### src/rtl/prior_sel_seq_drain.sv
// Drain stage: captures one flag/value vector per load and emits the flagged
// lanes one per valid/ready handshake, highest priority first.
module prior_sel_seq_drain #(
  parameter int BIT_WIDTH          = 2,
  parameter int SEL_SIG_NUMS       = 8,
  parameter int PRIORITY_DIRECTION = 1,
  localparam int IDX_WIDTH         = $clog2(SEL_SIG_NUMS)
) (
  input  logic                              clk,
  input  logic                              rst,
  input  logic                              in_valid,
  output logic                              in_ready,
  input  logic [BIT_WIDTH*SEL_SIG_NUMS-1:0] in_val,
  input  logic [SEL_SIG_NUMS-1:0]           in_flag,
  output logic                              out_valid,
  input  logic                              out_ready,
  output logic [BIT_WIDTH-1:0]              out_val,
  output logic [IDX_WIDTH-1:0]              out_idx,
  output logic                              out_last,
  output logic                              out_none,
  output logic [IDX_WIDTH:0]                out_cnt,
  output logic [0:0]                        dbg_state
);

  // Handshake: a transfer happens on a rising edge where valid && ready are
  // both high; valid never waits on ready and payload holds while stalled.

  localparam logic [0:0] IDLE  = 1'b0;
  localparam logic [0:0] DRAIN = 1'b1;

  logic [0:0]                        state_q;
  logic [SEL_SIG_NUMS-1:0]           flag_q;
  logic [BIT_WIDTH*SEL_SIG_NUMS-1:0] val_q;
  logic [IDX_WIDTH:0]                cnt_q;

  logic [IDX_WIDTH-1:0]    sel_idx;
  logic [BIT_WIDTH-1:0]    sel_val;
  logic [SEL_SIG_NUMS-1:0] sel_onehot;
  logic                    sel_found;
  logic                    one_or_zero_left;
  logic [IDX_WIDTH:0]      load_cnt;

  // Later loop iterations overwrite earlier ones, so scan order sets priority.
  always_comb begin
    sel_idx    = '0;
    sel_val    = '0;
    sel_onehot = '0;
    sel_found  = 1'b0;
    if (PRIORITY_DIRECTION >= 0) begin
      for (int i = 0; i < SEL_SIG_NUMS; i++) begin
        if (flag_q[i]) begin
          sel_idx       = IDX_WIDTH'(i);
          sel_val       = val_q[i*BIT_WIDTH +: BIT_WIDTH];
          sel_onehot    = '0;
          sel_onehot[i] = 1'b1;
          sel_found     = 1'b1;
        end
      end
    end else begin
      for (int i = SEL_SIG_NUMS - 1; i >= 0; i--) begin
        if (flag_q[i]) begin
          sel_idx       = IDX_WIDTH'(i);
          sel_val       = val_q[i*BIT_WIDTH +: BIT_WIDTH];
          sel_onehot    = '0;
          sel_onehot[i] = 1'b1;
          sel_found     = 1'b1;
        end
      end
    end
  end

  always_comb begin
    load_cnt = '0;
    for (int i = 0; i < SEL_SIG_NUMS; i++) begin
      load_cnt = load_cnt + (IDX_WIDTH + 1)'(in_flag[i]);
    end
  end

  // True when at most one flag remains: covers the last lane and the none-beat.
  assign one_or_zero_left =
    ((flag_q & (flag_q - {{(SEL_SIG_NUMS-1){1'b0}}, 1'b1})) == '0);

  assign in_ready  = (state_q == IDLE);
  assign out_valid = (state_q == DRAIN);
  assign out_val   = out_valid ? sel_val : '0;
  assign out_idx   = out_valid ? sel_idx : '0;
  assign out_last  = out_valid && one_or_zero_left;
  assign out_none  = out_valid && !sel_found;
  assign out_cnt   = cnt_q;
  assign dbg_state = state_q;

  always_ff @(posedge clk) begin
    if (rst) begin
      state_q <= IDLE;
      flag_q  <= '0;
      val_q   <= '0;
      cnt_q   <= '0;
    end else begin
      case (state_q)
        IDLE: begin
          if (in_valid) begin
            flag_q  <= in_flag;
            val_q   <= in_val;
            cnt_q   <= load_cnt;
            state_q <= DRAIN;
          end
        end
        DRAIN: begin
          if (out_ready) begin
            flag_q <= flag_q & ~sel_onehot;
            if (out_last) state_q <= IDLE;
          end
        end
        default: state_q <= IDLE;
      endcase
    end
  end

endmodule

### config.mk
export PLATFORM = asap7
export DESIGN_NAME = prior_sel_seq_drain
export DESIGN_NICKNAME = d
export VERILOG_FILES = /design/src/rtl/prior_sel_seq_drain.sv
export SDC_FILE = /design/constraint.sdc
export NUM_CORES = 1
export LEC_CHECK = 0
export BUFFER_PORTS_ARGS = -buffer_cell BUFx2_ASAP7_75t_R
export CAP_MARGIN = 10
export CORE_ASPECT_RATIO = 1.1
export CORE_MARGIN = 1.5
export CORE_UTILIZATION = 45
export CORNER = TC
export CTS_CLUSTER_SIZE = 10
export DETAILED_ROUTE_END_ITERATION = 8
export HOLD_SLACK_MARGIN = 2.0
export PLACE_DENSITY = 0.79
export SYNTH_ARGS = -nofsm -noshare
export SYNTH_HDL_FRONTEND = slang
export SYNTH_SLANG_ARGS = --single-unit
### constraint.sdc
# times in ps, capacitances in fF
create_clock -name clk -period 940 [get_ports clk]
set_clock_uncertainty 10 [all_clocks]
set_input_delay 188 -clock clk [delete_from_list [all_inputs] [get_ports clk]]
set_output_delay 188 -clock clk [all_outputs]
set_load 0.5 [all_outputs]
==> results of run 1 <==
-- logic make-up after synthesis --
family / after synthesis / share of synthesized area (%)
adders and majority gates: 5 / 3.55
buffers and inverters: 47 / 11.4
xor gates and xnor gates: 3 / 1.95
and+or+nand+nor: 57 / 20.7
DFF: 29 / 34.3
AOI/OAI and AO/OA: 60 / 28.1
-- synth_stat cells --
cell type,n
DFFHQNx1,29
AND3x2,1
NAND2x1,16
AND2x4,1
AND5x1,1
AND2x2,8
FAx1,3
OA211x2,25
OA22x2,2
AO21x1,13
AOI211x1,2
AND3x1,7
INVx2,1
OAI21x1,5
AO32x1,2
OR2x2,9
MAJx2,2
OA21x2,3
AO221x1,3
AOI221x1,1
XNOR2x2,3
INVx1,29
AOI21x1,4
OR3x1,5
AND4x1,1
BUFx6f,3
NOR2x1,8
BUFx2,13
BUFx3,1
-- registers in the layout, indices dropped and copies added (netlist names) --
register and flops:
out_cnt 4, flag_q 8, val_q 16, dbg_state 1
-- critical path: stages --
cell	delay [ps]
BUFx2	14
INVx1	13
FAx1	66
FAx1	69
INVx1	19
FAx1	57
INVx1	21
NAND2x1	27
XNOR2x2	41
XNOR2x2	28
OA211x2	24
-- through the flow --
stage / std cells / area [um2] / power [W] / hold slack (ps) / setup slack (ps)
finish: 290 / 29.1 / 0.000112 / 59.4 / 399
global route: 290 / 29.1 / 0.000115 / 60.2 / 383
CTS: 290 / 29.1 / 0.000112 / 58.6 / 402
detailed placement: 282 / 27.9 / 0.0000746 / 58.1 / 343
global placement: 282 / 27.9 / 0.0000743 / 59.3 / 354
floorplan: 201 / 24.6 / 0.0000700 / 54.2 / 384
-- final cells by class --
cell class	count	area share (%)
clock buffer	8	4.16
sequential	29	29.1
tap	56	5.61
multi-input combinational	125	46.0
inverter	30	4.56
timing repair buffer	42	10.6
-- routing by layer --
metal / vias to the layer above / share of wire (%)
M6: 0 / 0
M5: 0 / 7.4
M1: 734 / -
M7: - / 0
M2: 965 / 38
M4: 29 / 8.6
M3: 106 / 46
-- worst min path at each step --
| stage | startpoint | to | slack, ps | depth (start not counted) |
|---|---|---|---|---|
| after floorplan | out_cnt[2]$_SDFFE_PP0P_ | out_cnt[2]$_SDFFE_PP0P_ | 54 | 2 |
| after global placement | out_cnt[2]$_SDFFE_PP0P_ | out_cnt[2]$_SDFFE_PP0P_ | 59 | 2 |
| after detailed placement | out_cnt[2]$_SDFFE_PP0P_ | out_cnt[2]$_SDFFE_PP0P_ | 58 | 2 |
| after CTS | out_cnt[2]$_SDFFE_PP0P_ | out_cnt[2]$_SDFFE_PP0P_ | 59 | 2 |
| after global routing | out_cnt[2]$_SDFFE_PP0P_ | out_cnt[2]$_SDFFE_PP0P_ | 60 | 2 |
| final | out_cnt[2]$_SDFFE_PP0P_ | out_cnt[2]$_SDFFE_PP0P_ | 59 | 2 |
-- power by group through the flow --
| stage | logic, W | clock network (W) | registers [W] |
|---|---|---|---|
| finish | 0.0000287 | 0.0000384 | 0.0000444 |
| global route | 0.0000303 | 0.0000397 | 0.0000447 |
| CTS | 0.0000288 | 0.0000386 | 0.0000444 |
| detailed placement | 0.0000287 | 0 | 0.0000459 |
| global placement | 0.0000284 | 0 | 0.0000459 |
| floorplan | 0.0000265 | 0 | 0.0000435 |
==> run metrics, run 1 <==
power share of the clock group between 30% and 40%; reg2reg path depth 6; Vias 1834; pin count of the biggest net entering global routing 30; Cells after Synth 201; clock transition at the registers of the reported paths 29 ps; Die H 10.8 um; final setup vio count 0; nets 264; sequential-to-total area share from yosys stat between 30% and 40%; register area 8.46 um2; sw power 0.0000301 W; M2 GRT Util 12.3%; Max VDD drop 0.997 mV; reg2reg start dbg_state$_SDFF_PP0_; most frequent cells in the layout BUFx2, INVx1, DFFHQNx1, OA211x2, NAND2x1; postcts setup bufs 0; Syn-to-layout area delta 18.0%; vias in the first global route 1720; Flop pwr share 39.8%; M3 usage 11.2%; P_int slightly above 0.00008 W; Max-Cap Viols 0; final core utilization 54.8%; Critical Path Source Type primary input; ANT nets after route 0; dpl hpwl between 300 and 400 um; Seq cells post-synth 29; CTS resizes 0; kind of critical path primary input to register; fin crit period roughly 540 ps; die outline width 10.1 um; Synth top area share 34.3%; Worst slew margin ~63%; die area 108 um2; DRT iter0 DRCs 60; Ant. Diodes 0; final wirelength between 500 and 600 um; clock root buffer master BUFx2; Critical path destination out_cnt[1]$_SDFFE_PP0P_; Yosys top cell by area DFFHQNx1; critical path arrival 569 ps; CP endpoint kind register; GRT overflow 0; Leak about 23 nW; slew of the pin with the lowest slew margin 118 ps; Tcrit/Tclk final 57.6%; vias per std cell 6.32; worst hold path type register to register; IO buf count just over 40; setup TNS 0 ps; Pwr Density 3830 nW/um2; Tot GR Track Use 6.01%; DRT M2 WL 190 um; drt drc 0; M4 routed WL between 40 and 50 um; average routed wire per standard cell 1.73 um; status complete, no violations; Mapped Area between 20 and 25 um2; M4 Track Usage GR under 10%; TritonRoute pass-1 iters 2; RSZ-0062 raised after global routing false; row cnt 28; M3 Wirelength 229 um; Final Hold Fails 0; crit path max fanout 4; clock sinks 29; Req. time, crit path 968 ps; count of pins over their slew limit 0; Net Count, Synth ~230; R2R Path End flag_q[2]$_SDFFE_PP0P_; Top Usage Layer GRT M2; FF-to-FF setup slack 610 ps; CTS tree built; count of different cell masters after synthesis 29; Peak Freq 1850 MHz; combinational share of power 25.8%; CTS buffer count 5; Syn Area/Cell 0.123 um2; core area 53.1 um2; Synth Warn # 1; starting density of the core 46.4%; total I/O pin count 42; Setup crit start in_flag[1]; first-pass GRT wire length 800 um; dominant cells by area after synthesis DFFHQNx1, OA211x2, NAND2x1, INVx1, AO21x1; H-Tree Depth 2; layout cell share with drive strength beyond 1 44.9%; most common cell after layout, fill and taps aside BUFx2; combined area of the multi-input logic cells roughly 13 um2; post-cts hold buffer count 0; switching share of power 27.0%; fill cell count 324; Clk Latency, worst-skew pair 52 ps; clock buffer depth 2; gp weighted congestion between 0.5 and 0.6
Power figures use the tool's default switching activity.
==> run 2: changes to the inputs <==
--- a/config.mk
+++ b/config.mk
@@ -5,6 +5,7 @@
 export SDC_FILE = /design/constraint.sdc
 export NUM_CORES = 1
 export LEC_CHECK = 0
+export ABC_AREA = 1
 export BUFFER_PORTS_ARGS = -buffer_cell BUFx2_ASAP7_75t_R
 export CAP_MARGIN = 10
 export CORE_ASPECT_RATIO = 1.1
@@ -14,7 +15,7 @@
 export CTS_CLUSTER_SIZE = 10
 export DETAILED_ROUTE_END_ITERATION = 8
 export HOLD_SLACK_MARGIN = 2.0
-export PLACE_DENSITY = 0.79
+export PLACE_DENSITY = 0.81
 export SYNTH_ARGS = -nofsm -noshare
 export SYNTH_HDL_FRONTEND = slang
 export SYNTH_SLANG_ARGS = --single-unit
==> constraint.sdc (replaced) <==
# times in ps, capacitances in fF
create_clock -name clk -period 490 [get_ports clk]
set_clock_uncertainty 10 [all_clocks]
set_input_delay 98 -clock clk [delete_from_list [all_inputs] [get_ports clk]]
set_output_delay 98 -clock clk [all_outputs]
set_load 0.5 [all_outputs]
==> run metrics, run 2 <==
Pwr Density 6620 nW/um2 (+73%); die area 113 um2 (+4.3%); combinational share of power 31.6% (+5.8 points); Final Hold Fails 0 (unchanged); clock root buffer master BUFx2; Synth top area share 32.4% (-2.0 points); M4 routed WL 41 um (-4.7%); critical path arrival 450 ps (-119 ps); drt drc 0 (unchanged); clock sinks 29 (unchanged); most frequent cells in the layout BUFx2, DFFHQNx1, INVx1, OA21x2; Setup crit start in_flag[1]; count of pins over their slew limit 0 (unchanged); die outline width 10.3 um (+2.1%); Worst slew margin 52.7% (-11 points); clock buffer depth 2 (unchanged); Max-Cap Viols 0 (unchanged); Largest register FFs 16 (unchanged); P_int 0.000136 W (+68%); Tcrit/Tclk final 86.5%; Syn-to-layout area delta 15.5%; sw power 0.0000633 W (+110%); reg2reg start dbg_state$_SDFF_PP0_; final wirelength 476 um (-5.0%); Synth Warn # 1 (unchanged); power share of the clock group 25.6% (-8.8 points); CP endpoint kind register; Seq cells post-synth 29 (unchanged); GRT overflow 0 (unchanged); kind of critical path primary input to register; Net Count, Synth 235 (+1.3%); sequential-to-total area share from yosys stat 32.4% (-2.0 points); layout cell share with drive strength beyond 1 45.6% (+0.77 points); first-pass GRT wire length 793 um (-0.88%); Post-DP Area 29.4 um2 (+5.4%); IO buf count 41 (unchanged); TritonRoute pass-1 iters 2 (unchanged); FF-to-FF setup slack 189 ps (-421 ps); DRT iter0 DRCs 35 (-42%); Flop pwr share 42.8% (+3.0 points); average routed wire per standard cell 1.59 um (-7.8%); row cnt 29 (+3.6%); Vias 1818 (-0.87%); CTS buffer count 5 (unchanged); core area 56.7 um2 (+6.8%); RSZ-0062 raised after global routing false; asr flop ratio synth 0% (unchanged); crit path max fanout 3 (-1); Mapped Area 26.1 um2 (+6.0%); Peak Freq 2360 MHz; Leak 24.1 nW (+3.1%); simple-gate area share of the yosys netlist 19.6% (-1.1 points); reg2reg path depth 5 (-1); dpl hpwl 379 um (+0.45%); most common cell after layout, fill and taps aside BUFx2; Ant. Diodes 0 (unchanged); final setup margin 66.3 ps (-333 ps); setup TNS 0 ps (unchanged); vias in the first global route 1760 (+2.3%); Tot GR Track Use 5.28% (-0.74 points); count of different cell masters after synthesis 33 (+14%); vias per std cell 6.08 (-3.9%); Critical path destination out_cnt[2]$_SDFFE_PP0P_; slew of the pin with the lowest slew margin 151 ps (+33.6 ps); Cells after Synth 204 (+1.5%); status complete, no violations; starting density of the core 46.1% (-0.31 points); Syn Area/Cell 0.128 um2 (+4.5%); final setup vio count 0 (unchanged); M3 Wirelength 219 um (-4.4%); xor/xnor cell area share of the yosys netlist 2.46% (+0.50 points); Design Area, Final 30.2 um2 (+3.8%); ANT nets after route 0 (unchanged); dominant cells by area after synthesis DFFHQNx1, OA21x2, AOI21x1, AO21x1, NAND2x1; largest reg by FF count val_q; pre-CTS WS 6.62 ps (-336 ps); post-cts hold buffer count 0 (unchanged); postcts setup bufs 0 (unchanged); Yosys top cell by area DFFHQNx1; largest family of logic cells by synthesized area compound AO/OA/AOI/OAI gates; fin crit period 424 ps; CTS resizes 0 (unchanged); CTS tree built; most numerous cell in the Yosys netlist DFFHQNx1; Max VDD drop 1.58 mV (+58%); pin count of the biggest net entering global routing 37 (+23%); Req. time, crit path 517 ps (-452 ps); switching share of power 31.7% (+4.7 points); H-Tree Depth 2 (unchanged); clock transition at the registers of the reported paths 29 ps (about the same); Clk Latency, worst-skew pair 50 ps (-2 ps); gp weighted congestion 0.493 (-1.7%); Critical Path Source Type primary input; commonest cells in the netlist DFFHQNx1, INVx1, OA21x2; DRT M2 WL 190 um (unchanged); Synth Flop Type DFFHQNx1; compound-gate portion of the synthesized area 31.5% (+3.4 points); Die H 11.0 um (+2.1%); R2R Path End flag_q[1]$_SDFFE_PP0P_; worst hold path type primary input to register; total I/O pin count 42 (unchanged); post-synthesis adder-cell area fraction 2.85% (-0.70 points); nets 271 (+2.7%)
==> run 2: worst min-delay path by stage <==
| stage | start | end | slack [ps] | cells after the start |
|---|---|---|---|---|
| floorplan | out_cnt[1]$_SDFFE_PP0P_ | out_cnt[1]$_SDFFE_PP0P_ | 54 | 2 |
| global placement | out_cnt[1]$_SDFFE_PP0P_ | out_cnt[1]$_SDFFE_PP0P_ | 58 | 2 |
| detailed placement | out_cnt[1]$_SDFFE_PP0P_ | out_cnt[1]$_SDFFE_PP0P_ | 57 | 2 |
| CTS | out_ready | dbg_state$_SDFF_PP0_ | 47 | 2 |
| global route | out_ready | dbg_state$_SDFF_PP0_ | 45 | 2 |
| finish | out_ready | dbg_state$_SDFF_PP0_ | 49 | 2 |
==> run 2: power by group through the flow <==
| stage | logic, W | registers, W | clock network, W |
|---|---|---|---|
| 2_1_floorplan | 0.0000578 | 0.0000850 | 0 |
| 3_3_place_gp | 0.0000626 | 0.0000883 | 0 |
| 3_5_place_dp | 0.0000635 | 0.0000883 | 0 |
| 4_1_cts | 0.0000637 | 0.0000855 | 0.0000517 |
| 5_1_grt | 0.0000664 | 0.0000860 | 0.0000537 |
| 6_report | 0.0000632 | 0.0000854 | 0.0000511 |
==> run 2: logic make-up after synthesis <==
group,after synthesis
compound gates,76
xor+xnor,4
fa+ha+maj,4
buf+inv,42
flops,29
simple gates,49
==> run 2: layout make-up <==
| cell class | count | area [um2] |
|---|---|---|
| clock buffers | 8 | 0.802 |
| fillers | 310 | 26.5 |
| inverters | 30 | 1.49 |
| multi-input cells | 133 | 14.8 |
| flip-flops and latches | 29 | 8.46 |
| well taps | 58 | 1.69 |
| repair buffers | 41 | 2.99 |
==> run 2: worst max-delay path, stage by stage <==
cell	delay, ps
BUFx2	14
INVx1	14
FAx1	71
FAx1	74
INVx1	19
FAx1	56
OR2x2	34
AOI21x1	19
XNOR2x2	39
AOI21x1	11
==> run 2: routing by layer <==
metal,up-vias,GRT usage [%],share of wire (%)
M7,-,0,0
M1,741,-,-
M3,86,10.0,46
M4,25,1.84,8.6
M5,0,2.44,5.3
M2,966,11.5,40
M6,0,0,0
==> run 2: through the flow <==
stage	utilization [%]	instances	power (W)	hold slack, ps
global placement	51.9	291	0.000151	58.2
detailed placement	51.9	291	0.000152	56.6
CTS	53.3	299	0.000201	46.9
global route	53.3	299	0.000206	45.1
floorplan	-	204	0.000143	54.3
finish	53.3	299	0.000200	48.9
